### config.mk
export PLATFORM = asap7
export DESIGN_NAME = async_fifo_rd_stream
export DESIGN_NICKNAME = d
export VERILOG_FILES = /design/src/rtl/async_fifo_rd_stream.sv
export SDC_FILE = /design/constraint.sdc
export NUM_CORES = 1
export LEC_CHECK = 0
export ABC_CLOCK_PERIOD_IN_PS = 578
export BUFFER_PORTS_ARGS = -buffer_cell BUFx4_ASAP7_75t_R
export CAP_MARGIN = 20
export CORE_UTILIZATION = 30
export CORNER = TC
export CTS_CLUSTER_SIZE = 40
export DETAILED_ROUTE_END_ITERATION = 16
export PLACE_DENSITY = 0.47
export SLEW_MARGIN = 20
export SYNTH_ARGS = -nofsm -noshare
export SYNTH_HDL_FRONTEND = slang
export SYNTH_SLANG_ARGS = --single-unit
### constraint.sdc
# times in ps, capacitances in fF
create_clock -name clk -period 578 [get_ports clk]
set_input_delay 115.6 -clock clk [delete_from_list [all_inputs] [get_ports clk]]
set_output_delay 115.6 -clock clk [all_outputs]
set_load 1 [all_outputs]
### src/rtl/async_fifo_rd_stream.sv
// async_fifo_rd_stream
//   Read-side drain controller for the async FIFO (read clock domain).
//   Pops words whenever the FIFO is non-empty and there is credit, absorbs the
//   RAM read latency in a small circular output buffer, and presents the words
//   as a valid/ready stream that sustains one word per clock under continuous
//   ready.
// Ports
//   clk, reset    read-domain clock; synchronous active-high reset
//   fifo_empty    registered empty flag from the read-side pointer calc
//   fifo_pop      pop request (advances the FIFO read pointer this cycle)
//   fifo_rd_data  RAM read data, valid RD_LATENCY cycles after fifo_pop
//   flush         drop buffered and in-flight words; no pop this cycle
//   out_valid     out_data holds a word
//   out_ready     sink accepts; a transfer happens on out_valid & out_ready
//   out_data      head word of the output buffer
//   occupancy     words held in the buffer (in-flight words excluded)
//   overflow_err  sticky: a returning word found the buffer full
module async_fifo_rd_stream #(
  parameter int DATA_W     = 8,
  parameter int RD_LATENCY = 1,
  parameter int BUF_DEPTH  = 2
) (
  input  logic                           clk,
  input  logic                           reset,
  input  logic                           fifo_empty,
  output logic                           fifo_pop,
  input  logic [DATA_W-1:0]              fifo_rd_data,
  input  logic                           flush,
  output logic                           out_valid,
  input  logic                           out_ready,
  output logic [DATA_W-1:0]              out_data,
  output logic [$clog2(BUF_DEPTH+1)-1:0] occupancy,
  output logic                           overflow_err
);

  localparam int OCC_W  = $clog2(BUF_DEPTH + 1);
  localparam int PEND_W = $clog2(BUF_DEPTH + RD_LATENCY + 1);
  localparam int PTR_W  = (BUF_DEPTH > 1) ? $clog2(BUF_DEPTH) : 1;

  if (RD_LATENCY < 1 || RD_LATENCY > 3) begin : g_bad_latency
    $error("async_fifo_rd_stream: RD_LATENCY must be in 1..3");
  end
  if (BUF_DEPTH < RD_LATENCY + 1) begin : g_bad_depth
    $error("async_fifo_rd_stream: BUF_DEPTH must be >= RD_LATENCY+1");
  end

  logic [RD_LATENCY-1:0] infl;
  logic [DATA_W-1:0]     mem [BUF_DEPTH];
  logic [PTR_W-1:0]      rd_ptr;
  logic [PTR_W-1:0]      wr_ptr;
  logic [PEND_W-1:0]     infl_cnt;
  logic [PEND_W-1:0]     pend;
  logic                  fire_out;
  logic                  land;
  logic                  accept;

  function automatic logic [PTR_W-1:0] ptr_inc(input logic [PTR_W-1:0] p);
    return (p == PTR_W'(BUF_DEPTH - 1)) ? '0 : p + 1'b1;
  endfunction

  assign out_valid = (occupancy != '0);
  assign out_data  = mem[rd_ptr];
  assign fire_out  = out_valid & out_ready;
  assign land      = infl[RD_LATENCY-1];
  // A word landing in a full buffer is only safe if the head leaves this cycle.
  assign accept    = land & ((occupancy != OCC_W'(BUF_DEPTH)) | fire_out);

  // Credit counts buffered plus in-flight words, so every popped word
  // is guaranteed a slot by the time it lands.
  always_comb begin
    infl_cnt = '0;
    for (int unsigned i = 0; i < RD_LATENCY; i++) begin
      infl_cnt = infl_cnt + PEND_W'(infl[i]);
    end
    pend = PEND_W'(occupancy) + infl_cnt;
  end

  assign fifo_pop = ~reset & ~flush & ~fifo_empty &
                    ((pend - PEND_W'(fire_out)) < PEND_W'(BUF_DEPTH));

  always_ff @(posedge clk) begin
    if (reset) begin
      infl         <= '0;
      rd_ptr       <= '0;
      wr_ptr       <= '0;
      occupancy    <= '0;
      overflow_err <= 1'b0;
      for (int unsigned i = 0; i < BUF_DEPTH; i++) begin
        mem[i] <= '0;
      end
    end else if (flush) begin
      infl      <= '0;
      rd_ptr    <= '0;
      wr_ptr    <= '0;
      occupancy <= '0;
    end else begin
      infl[0] <= fifo_pop;
      for (int unsigned i = 1; i < RD_LATENCY; i++) begin
        infl[i] <= infl[i-1];
      end

      if (fire_out) begin
        rd_ptr <= ptr_inc(rd_ptr);
      end

      if (accept) begin
        mem[wr_ptr] <= fifo_rd_data;
        wr_ptr      <= ptr_inc(wr_ptr);
      end else if (land) begin
        overflow_err <= 1'b1;
      end

      case ({accept, fire_out})
        2'b10:   occupancy <= occupancy + 1'b1;
        2'b01:   occupancy <= occupancy - 1'b1;
        default: occupancy <= occupancy;
      endcase
    end
  end

endmodule
==> summary.md, run 1 <==
| Metric | Value |
|---|---|
| Clock transition at the registers of the reported paths | `about 41 ps` |
| Setup slack, reg-to-reg | `about 310 ps` |
| ANT nets after route | `0` |
| Layout cell share with drive strength beyond 1 | `between 40% and 50%` |
| Critical path peak fanout | `8` |
| CTS tree | `done` |
| Mapped Cells | `133` |
| Reg2Reg Depth | `4` |
| Worst Tran Pin Value | `~140 ps` |
| Max frequency | `between 2000 and 3000 MHz` |
| Register bit total from synthesis | `23` |
| Final #Nets | `between 150 and 200` |
| CP arrival | `~270 ps` |
| Crit path kind | `flip-flop to primary output` |
| Vias | `between 1000 and 1500` |
| Min-Delay Path Class | `flip-flop to flip-flop` |
| Status | `complete, no violations` |
| WL/cell | `1.430 um` |
| Slew Viols, Final | `0` |
| Reg-to-reg endpoint | `mem[0][6]` |
| Vias in the first global route | `1144` |
| H-tree Lvls | `1` |
| Reg-to-reg startpoint | `occupancy[0]` |
| Crit start category | `flip-flop` |
| Die H | `between 9 and 10 um` |
| Area growth from synthesis to layout | `19.98%` |
| Final Hold Viols | `0` |
| Clk sinks | `23` |
| Post-Syn Area | `16.64 sq um` |
| Final setup vio count | `0` |
| Avg Cell Area, Syn | `~0.13 sq um` |
| Hold EP | `overflow_err` |
| Ant diodes | `0` |
| Worst VDD drop | `between 0.7 and 0.8 mV` |
| Root Driver | `BUFx2` |
| Asr flop ratio synth | `0%` |
| Final period utilization | `about 67%` |
| Final Non-Filler Cells | `~210` |
| First-pass GRT wire length | `slightly below 500 um` |
| Area leader, netlist | `DFFHQNx1` |
| Clk buf depth | `2` |
| WHS Path Cells | `1` |
| GPL Wtd Cong | `about 0.50` |
| MaxCap Viol Count | `0` |
| Overall routed net length | `slightly below 300 um` |
| Cell count after placement | `a little over 200` |
| Worst Skew | `a little under 5 ps` |
| Yosys cell types | `20` |
| DRC viols | `0` |
| Post-synth top area share | `40.32%` |
| Setup TNS | `0 ps` |
| Top post-synthesis cells by count | `23 x DFFHQNx1, 23 x INVx1, 18 x NAND2x1` |
| Hold Buf Count CTS | `0` |
| Relative slew slack | `56.32%` |
| Fillers | `around 300` |
| Clock Latency Late Sink | `around 50 ps` |
| Detailed placement HPWL | `around 220 um` |
| Tot GR Track Use | `about 4.3%` |
| Top_reg_cell synth | `DFFHQNx1` |
| Die area | `between 80 and 90 sq um` |
| Largest net degree at the start of global routing | `17` |
| Worst hold start | `overflow_err` |
| GRT overflow | `0` |
| Core Area | `between 50 and 60 sq um` |
| Postcts setup bufs | `0` |
| CTS Buf Count | `3` |
| Static Leak | `approximately 20 nW` |
| Via density | `5.599` |
| DR iter-0 viols | `38` |
| Initial Utilization | `between 30% and 40%` |
| Total power | `approximately 0.080 mW` |
| Critical Path Sink Type | `primary output` |
| Tmin final | `a little under 400 ps` |
| Worst EP required | `462 ps` |
| Die Span X | `roughly 9.4 um` |
| I/O pin count | `26` |
| Top cells by area, synth | `DFFHQNx1 40%, OA211x2 12%, NAND2x1 9.5%` |
| Pwr/cell area | `around 4000 nW/um^2` |
| # port buffers | `25` |
| Post-Syn Nets | `146` |
| Hold Slack | `51.53 ps` |
| Resized Gates After CTS | `0` |
| RSZ-0062 raised after global routing | `no` |
| 1st-pass router iterations | `2` |
| Synth Warn # | `1` |
| Register area share after synthesis | `40.32%` |
| Rows | `27` |
[layout by cell type (no fill, tap or decap), drive strengths merged]
master	n
AO31	1
AOI21	3
BUF	29
OA211	17
AO21	9
OR3	5
INV	25
NAND2	18
AO221	1
AND3	6
OA21	12
NOR2	3
DFFHQN	23
OAI21	1
[report_power, final]
group          internal [mW]  leakage, nW  switching, mW
Combinational        0.00578         14.4        0.00366
Sequential            0.0478         5.06       0.000859
Clock                0.00709        0.273         0.0145
[metrics by stage]
step | util [%] | cell area (sq um) | setup WS (ps)
2_1_floorplan | - | 16.64 | 246.3
3_3_place_gp | 36.47 | 19.67 | 210.5
3_5_place_dp | 36.47 | 19.67 | 209.4
4_1_cts | 37.01 | 19.96 | 193.1
5_1_grt | 37.01 | 19.96 | 183.3
6_report | 37.01 | 19.96 | 193.2
[how the worst max path moves through the flow]
stage	from	cells past startpoint	end	slack [ps]
final	occupancy[0]	4	fifo_pop	193
after CTS	occupancy[0]	4	fifo_pop	193
after global routing	occupancy[0]	4	fifo_pop	183
after floorplan	out_ready	4	fifo_pop	246
after global placement	out_ready	5	fifo_pop	211
after detailed placement	out_ready	5	fifo_pop	209
[flip-flops by register name (all words and copies together) (netlist names), named ones only]
signal and count:
mem 16, occupancy 2, infl 1, overflow_err 1
rd_ptr 1, wr_ptr 1
[logic make-up after synthesis]
family	synth area share, %
AO/OA/AOI/OAI	29.10
buffers and inverters	13.67
AND/OR/NAND/NOR	16.91
flip-flops	40.32
[final cells by class]
class                           count  area [sq um]  share of cell area, %
Clock buffer                        4        0.2916                  1.461
Tap cell                           54         1.575                  7.889
Sequential cell                    23         6.707                  33.60
Inverter                           25         1.181                  5.917
Timing Repair Buffer               25         2.552                  12.78
Multi-Input combinational cell     76         7.655                  38.35
[per-layer routing]
layer | share of wire (%) | vias to the layer above | global-route usage, % | routed length, um
M1 | - | 479 | - | -
M2 | 44 | 611 | 9.520 | 130
M3 | 43 | 50 | 7.989 | 127
M4 | 6.4 | 19 | 1.619 | 19
M5 | 6.1 | 0 | 2.175 | 18
M6 | 0 | 0 | 0 | 0
M7 | 0 | - | 0 | 0
[worst max-delay path, stage by stage, from the launching register on]
cell and delay, ps:
DFFHQNx1 102, NOR2x1 31, AO221x1 41, AND3x1 20
BUFx4 25
Note: power is estimated with default switching activity, not from simulation.
==> run 2: changes to the inputs <==
ABC_AREA = 1   (was not set)
ABC_CLOCK_PERIOD_IN_PS = 400   (was 578)
clock period = 400 ps   (was 578 ps; I/O delays follow)
==> summary.md, run 2 <==
| Metric | Value |
|---|---|
| Status | `complete, no violations` |
| Area growth from synthesis to layout | `18.84%` |
| M4 routed WL | `around 16 um` |
| GPL Wtd Cong | `~0.50` |
| Clock Latency Late Sink | `48 ps` |
| Clk sinks | `23` |
| Crit path kind | `flip-flop to primary output` |
| Post-Syn Nets | `about 140` |
| I/O pin count | `26` |
| Worst EP required | `~320 ps` |
| Overall routed net length | `around 290 um` |
| Pint | `between 0.08 and 0.09 mW` |
| CTS tree | `done` |
| Final period utilization | `around 86%` |
| Post-synth top area share | `between 30 and 40%` |
| Mapped Cells | `~130` |
| Vias | `~1100` |
| Critical Path Sink Type | `primary output` |
| Register area share after synthesis | `roughly 37%` |
| Largest net degree at the start of global routing | `17` |
| Area leader, netlist | `DFFHQNx1` |
| Tot GR Track Use | `under 10%` |
| Area fraction in compound gates after synthesis | `between 20% and 30%` |
| Fillers | `around 300` |
| WL/cell | `1.394 um` |
| Clk buf depth | `2` |
| Layout cell share with drive strength beyond 1 | `between 20% and 30%` |
| Post-Syn Area | `between 15 and 20 sq um` |
| Slew Viols, Final | `0` |
| Asr flop ratio synth | `0%` |
| ANT nets after route | `0` |
| Combinational Power Share | `a little over an eighth` |
| Die Span X | `9.753 um` |
| 1st-pass router iterations | `2` |
| First-pass GRT wire length | `~500 um` |
| Via density | `about 5.2` |
| Biggest regs | `mem x16, occupancy x2` |
| Min-Delay Path Class | `primary input to flip-flop` |
| Slowest stage cell on the critical path | `DFFHQNx1` |
| Hold Buf Count CTS | `0` |
| XOR/XNOR Fraction of Synth Area | `less than 1%` |
| Reg power frac | `roughly 60%` |
| Worst Tran Pin Value | `around 150 ps` |
| Pwr/cell area | `roughly 5400 nW/um^2` |
| Yosys cell types | `22` |
| M2 Wirelength | `131 um` |
| Setup TNS | `0 ps` |
| Die area | `roughly 95 sq um` |
| H-tree Lvls | `1` |
| Worst Skew | `slightly below 4 ps` |
| Final #Nets | `~170` |
| Ant diodes | `0` |
| Top post-synthesis cells by count | `23 x DFFHQNx1, 20 x OAI21x1, 16 x NAND3x1, 16 x NOR2x1, 14 x INVx1` |
| Top reg by flops | `mem` |
| Most common cell after layout, fill and taps aside | `BUFx4` |
| MaxCap Viol Count | `0` |
| Worst VDD drop | `1.198 mV` |
| Postcts setup bufs | `0` |
| Most common cell in the netlist | `DFFHQNx1` |
| Clock transition at the registers of the reported paths | `~40 ps` |
| RSZ-0062 raised after global routing | `no` |
| Avg Cell Area, Syn | `between 0.1 and 0.15 sq um` |
| Final Non-Filler Cells | `around 210` |
| Hold Slack | `42.50 ps` |
| Cell count after placement | `204` |
| Largest register FFs | `16` |
| Sw Pwr | `approximately 0.030 mW` |
| Detailed placement HPWL | `approximately 220 um` |
| Tmin final | `between 300 and 400 ps` |
| GRT overflow | `0` |
| Commonest non-fill, non-tap cells in the layout | `25 x BUFx4, 23 x DFFHQNx1, 20 x OAI21x1, 16 x NOR2x1, 16 x NAND3x1` |
| Crit start category | `flip-flop` |
| Core Area | `about 58 sq um` |
| DR WL M3 | `roughly 130 um` |
| Crit-path most repeated cell | `NAND2x1` |
| Slowest stage delay, CP | `76 ps` |
| CTS Buf Count | `3` |
| Top cells by area, synth | `DFFHQNx1 37%, NAND3x1 14%, OAI21x1 13%` |
| Final Hold Viols | `0` |
| Synth Warn # | `1` |
| Adder-Cell Fraction of Synth Area | `0%` |
| Max frequency | `approximately 2900 MHz` |
| Initial Utilization | `30.89%` |
| # port buffers | `25` |
| Resized Gates After CTS | `0` |
| Critical path peak fanout | `5` |
| Setup slack, reg-to-reg | `167 ps` |
| Die H | `9.753 um` |
| Top_reg_cell synth | `DFFHQNx1` |
| Vias in the first global route | `between 1000 and 1500` |
| Final setup vio count | `0` |
| DR iter-0 viols | `13` |
| Largest family of logic cells by synthesized area | `simple AND/OR/NAND/NOR gates` |
| CP arrival | `roughly 260 ps` |
| Switching share of power | `between 20% and 30%` |
| Register bit total from synthesis | `23` |
| Critical Path, Cell by Cell | `INVx1 -> OR3x1 -> NAND2x1 -> NAND2x1 -> NOR2x1 -> BUFx4` |
| Simple-Gate Fraction of Synth Area | `between 20% and 30%` |
| Root Driver | `BUFx2` |
| Relative slew slack | `a little over half` |
| DRC viols | `0` |
| Clock share of power | `26.7%` |
| Rows | `28` |
| Static Leak | `slightly below 20 nW` |
-- run 2: critical path: cells and delay by family, from the launching register on --
kind | cells | cell delay [ps]
AND/OR/NAND/NOR | 4 | 83
flip-flops | 1 | 76
buffers and inverters | 2 | 55
-- run 2: cell families (layout without fill, tap and decap cells) --
| family | Yosys count | in the layout |
|---|---|---|
| buf+inv | 25 | 48 |
| xor+xnor | 1 | 1 |
| flops | 23 | 23 |
| compound gates | 35 | 35 |
| simple gates | 45 | 45 |
-- run 2: layout make-up --
class	instances	area [sq um]	area share [%]
well taps	56	1.633	7.619
inverters	18	0.9185	4.286
multi-input cells	81	9.244	43.13
flip-flops and latches	23	6.707	31.29
clock buffers	4	0.2916	1.361
repair buffers	26	2.639	12.31
-- run 2: through the flow --
stage / instance area, sq um / total power [mW] / utilization (%) / setup WS [ps]
finish: 21.43 / 0.1158 / 36.71 / 56.49
global route: 21.43 / 0.1196 / 36.71 / 42.22
CTS: 21.43 / 0.1171 / 36.71 / 53.20
detailed placement: 21.14 / 0.08829 / 36.21 / 94.91
global placement: 21.14 / 0.08822 / 36.21 / 96.87
floorplan: 18.04 / 0.08278 / - / 149.4
-- run 2: power groups by stage --
stage	sequential [mW]	combinational (mW)	clock, mW
2_1_floorplan	0.0725	0.0102	0
3_3_place_gp	0.0727	0.0155	0
3_5_place_dp	0.0728	0.0155	0
4_1_cts	0.0696	0.0156	0.0319
5_1_grt	0.0696	0.0161	0.0338
6_report	0.0696	0.0153	0.0309
-- run 2: worst paths after layout --
| kind | start | depth (start not counted) | endpoint |
|---|---|---|---|
| max | infl | 6 | fifo_pop |
| min reg2reg | mem[0][6] | 1 | mem[0][6] |
| max reg2reg | occupancy[0] | 6 | mem[0][2] |
| min | reset | 2 | overflow_err |
-- run 2: layer usage --
metal	vias up	GRT usage [%]	part of all wire [%]
M6	0	0	0
M2	570	8.614	45
M4	17	1.729	5.5
M5	0	1.715	4.5
M1	463	-	-
M3	32	7.540	44
M7	-	0	0
==> run 3: changes to the inputs <==
ABC_CLOCK_PERIOD_IN_PS = not set   (was 400)
GPL_ROUTABILITY_DRIVEN = 0   (was not set)
REMOVE_ABC_BUFFERS = 1   (was not set)
==> summary.md, run 3 (synthesized netlist as in run 2, its figures left out) <==
| Metric | Value |
|---|---|
| Status | `complete, no violations` |
| Hold Buf Count CTS | `0` |
| Commonest non-fill, non-tap cells in the layout | `25 x BUFx4, 23 x DFFHQNx1, 20 x OAI21x1, 16 x NOR2x1, 16 x NAND3x1` |
| Reg-to-reg endpoint | `mem[0][1]` |
| I/O pin count | `26` |
| DR iter-0 viols | `3` |
| Most used routing layer | `M2` |
| Resized Gates After CTS | `0` |
| Hold EP | `overflow_err` |
| Clk buf depth | `2` |
| Largest net degree at the start of global routing | `17` |
| Rows | `28` |
| Crit path kind | `flip-flop to primary output` |
| CTS Buf Count | `3` |
| Reg-to-reg startpoint | `occupancy[0]` |
| Max frequency | `slightly below 3000 MHz` |
| GRT overflow | `0` |
| Setup slack, reg-to-reg | `roughly 170 ps` |
| WHS Path Cells | `2` |
| Critical path peak fanout | `5` |
| Initial Utilization | `a little under a third` |
| Pwr/cell area | `between 5000 and 6000 nW/um^2` |
| Min-Delay Path Class | `primary input to flip-flop` |
| Static Leak | `around 20 nW` |
| Biggest regs | `mem x16, occupancy x2` |
| Postcts setup bufs | `0` |
| Final Hold Viols | `0` |
| MaxCap Viol Count | `0` |
| DRC viols | `0` |
| Worst EP required | `about 320 ps` |
| Die area | `roughly 95 sq um` |
| Ant diodes | `0` |
| Final #Nets | `roughly 170` |
| Clk sinks | `23` |
| Crit start category | `flip-flop` |
| Area growth from synthesis to layout | `19.57%` |
| Via density | `between 5 and 6` |
| Core Area | `around 60 sq um` |
| Worst Skew | `~2.4 ps` |
| Root Driver | `BUFx2` |
| Vias in the first global route | `about 1100` |
| Final setup vio count | `0` |
| Critical Path Sink Type | `primary output` |
| # port buffers | `25` |
| Clock Latency Late Sink | `48 ps` |
| Worst VDD drop | `~1.3 mV` |
| 1st-pass router iterations | `2` |
| WL/cell | `1.394 um` |
| Die Span X | `between 9 and 10 um` |
| Worst Tran Pin Value | `around 150 ps` |
| RSZ-0062 raised after global routing | `no` |
| Top reg by flops | `mem` |
| Clock transition at the registers of the reported paths | `approximately 43 ps` |
| Most common cell after layout, fill and taps aside | `BUFx4` |
| Slew Viols, Final | `0` |
| Relative slew slack | `54.23%` |
| M4 Usage GRT | `between 1 and 1.5%` |
| M3 GRT Util | `between 7 and 8%` |
| Worst hold start | `reset` |
| H-tree Lvls | `1` |
| Tot GR Track Use | `4.023%` |
| Reg2Reg Depth | `6` |
| Vias | `between 1000 and 1500` |
| Final core utilization | `~37%` |
| Final period utilization | `roughly 86%` |
| First-pass GRT wire length | `approximately 480 um` |
| CTS tree | `done` |
| Overall routed net length | `approximately 290 um` |
| M2 global-route usage | `8.173%` |
| Tmin final | `roughly 340 ps` |
| Detailed placement HPWL | `approximately 230 um` |
| Setup TNS | `0 ps` |
| CP arrival | `approximately 260 ps` |
| Die H | `between 9 and 10 um` |
| Fillers | `300` |
| Largest register FFs | `16` |
| Layout cell share with drive strength beyond 1 | `about 27%` |
| ANT nets after route | `0` |
run 3: routing by layer:
metal	routed length (um)	part of all wire, %
M2	121	42
M3	134	46
M4	16	5.5
M5	16	5.5
M6	0	0
M7	0	0
run 3: report_power, final:
part | switching (mW) | internal, mW | leakage, nW
logic | 0.00879 | 0.00651 | 14.0
registers | 0.000954 | 0.0686 | 5.05
clock network | 0.0216 | 0.0182 | 0.512
run 3: final cells by class:
type	count	area (sq um)	area share, %
clock buffer	4	0.4228	1.961
inverter	18	0.9185	4.260
sequential	23	6.707	31.10
tap	56	1.633	7.573
multi-input combinational	81	9.244	42.87
timing repair buffer	26	2.639	12.24
run 3: metrics by stage:
step / hold WS, ps / cell area [sq um] / power [mW] / setup slack, ps / instances
after detailed placement: 51.90 / 21.14 / 0.08831 / 94.30 / 204
after CTS: 38.80 / 21.56 / 0.1256 / 53.57 / 208
after global placement: 51.47 / 21.14 / 0.08821 / 95.82 / 204
final: 39.87 / 21.56 / 0.1247 / 55.52 / 208
after floorplan: 50.46 / 16.87 / 0.08082 / 149.2 / 122
after global routing: 36.56 / 21.56 / 0.1285 / 41.86 / 208
run 3: worst max path at each step:
stage / from / end / slack (ps)
2_1_floorplan: infl / fifo_pop / 149
3_3_place_gp: out_ready / fifo_pop / 96
3_5_place_dp: out_ready / fifo_pop / 94
4_1_cts: infl / fifo_pop / 54
5_1_grt: infl / fifo_pop / 42
6_report: infl / fifo_pop / 56
run 3: worst max-delay path: stages (launching register included):
cell and delay [ps]:
DFFHQNx1 76, INVx1 30, OR3x1 37, NAND2x1 18, NAND2x1 17, NOR2x1 12
BUFx4 24
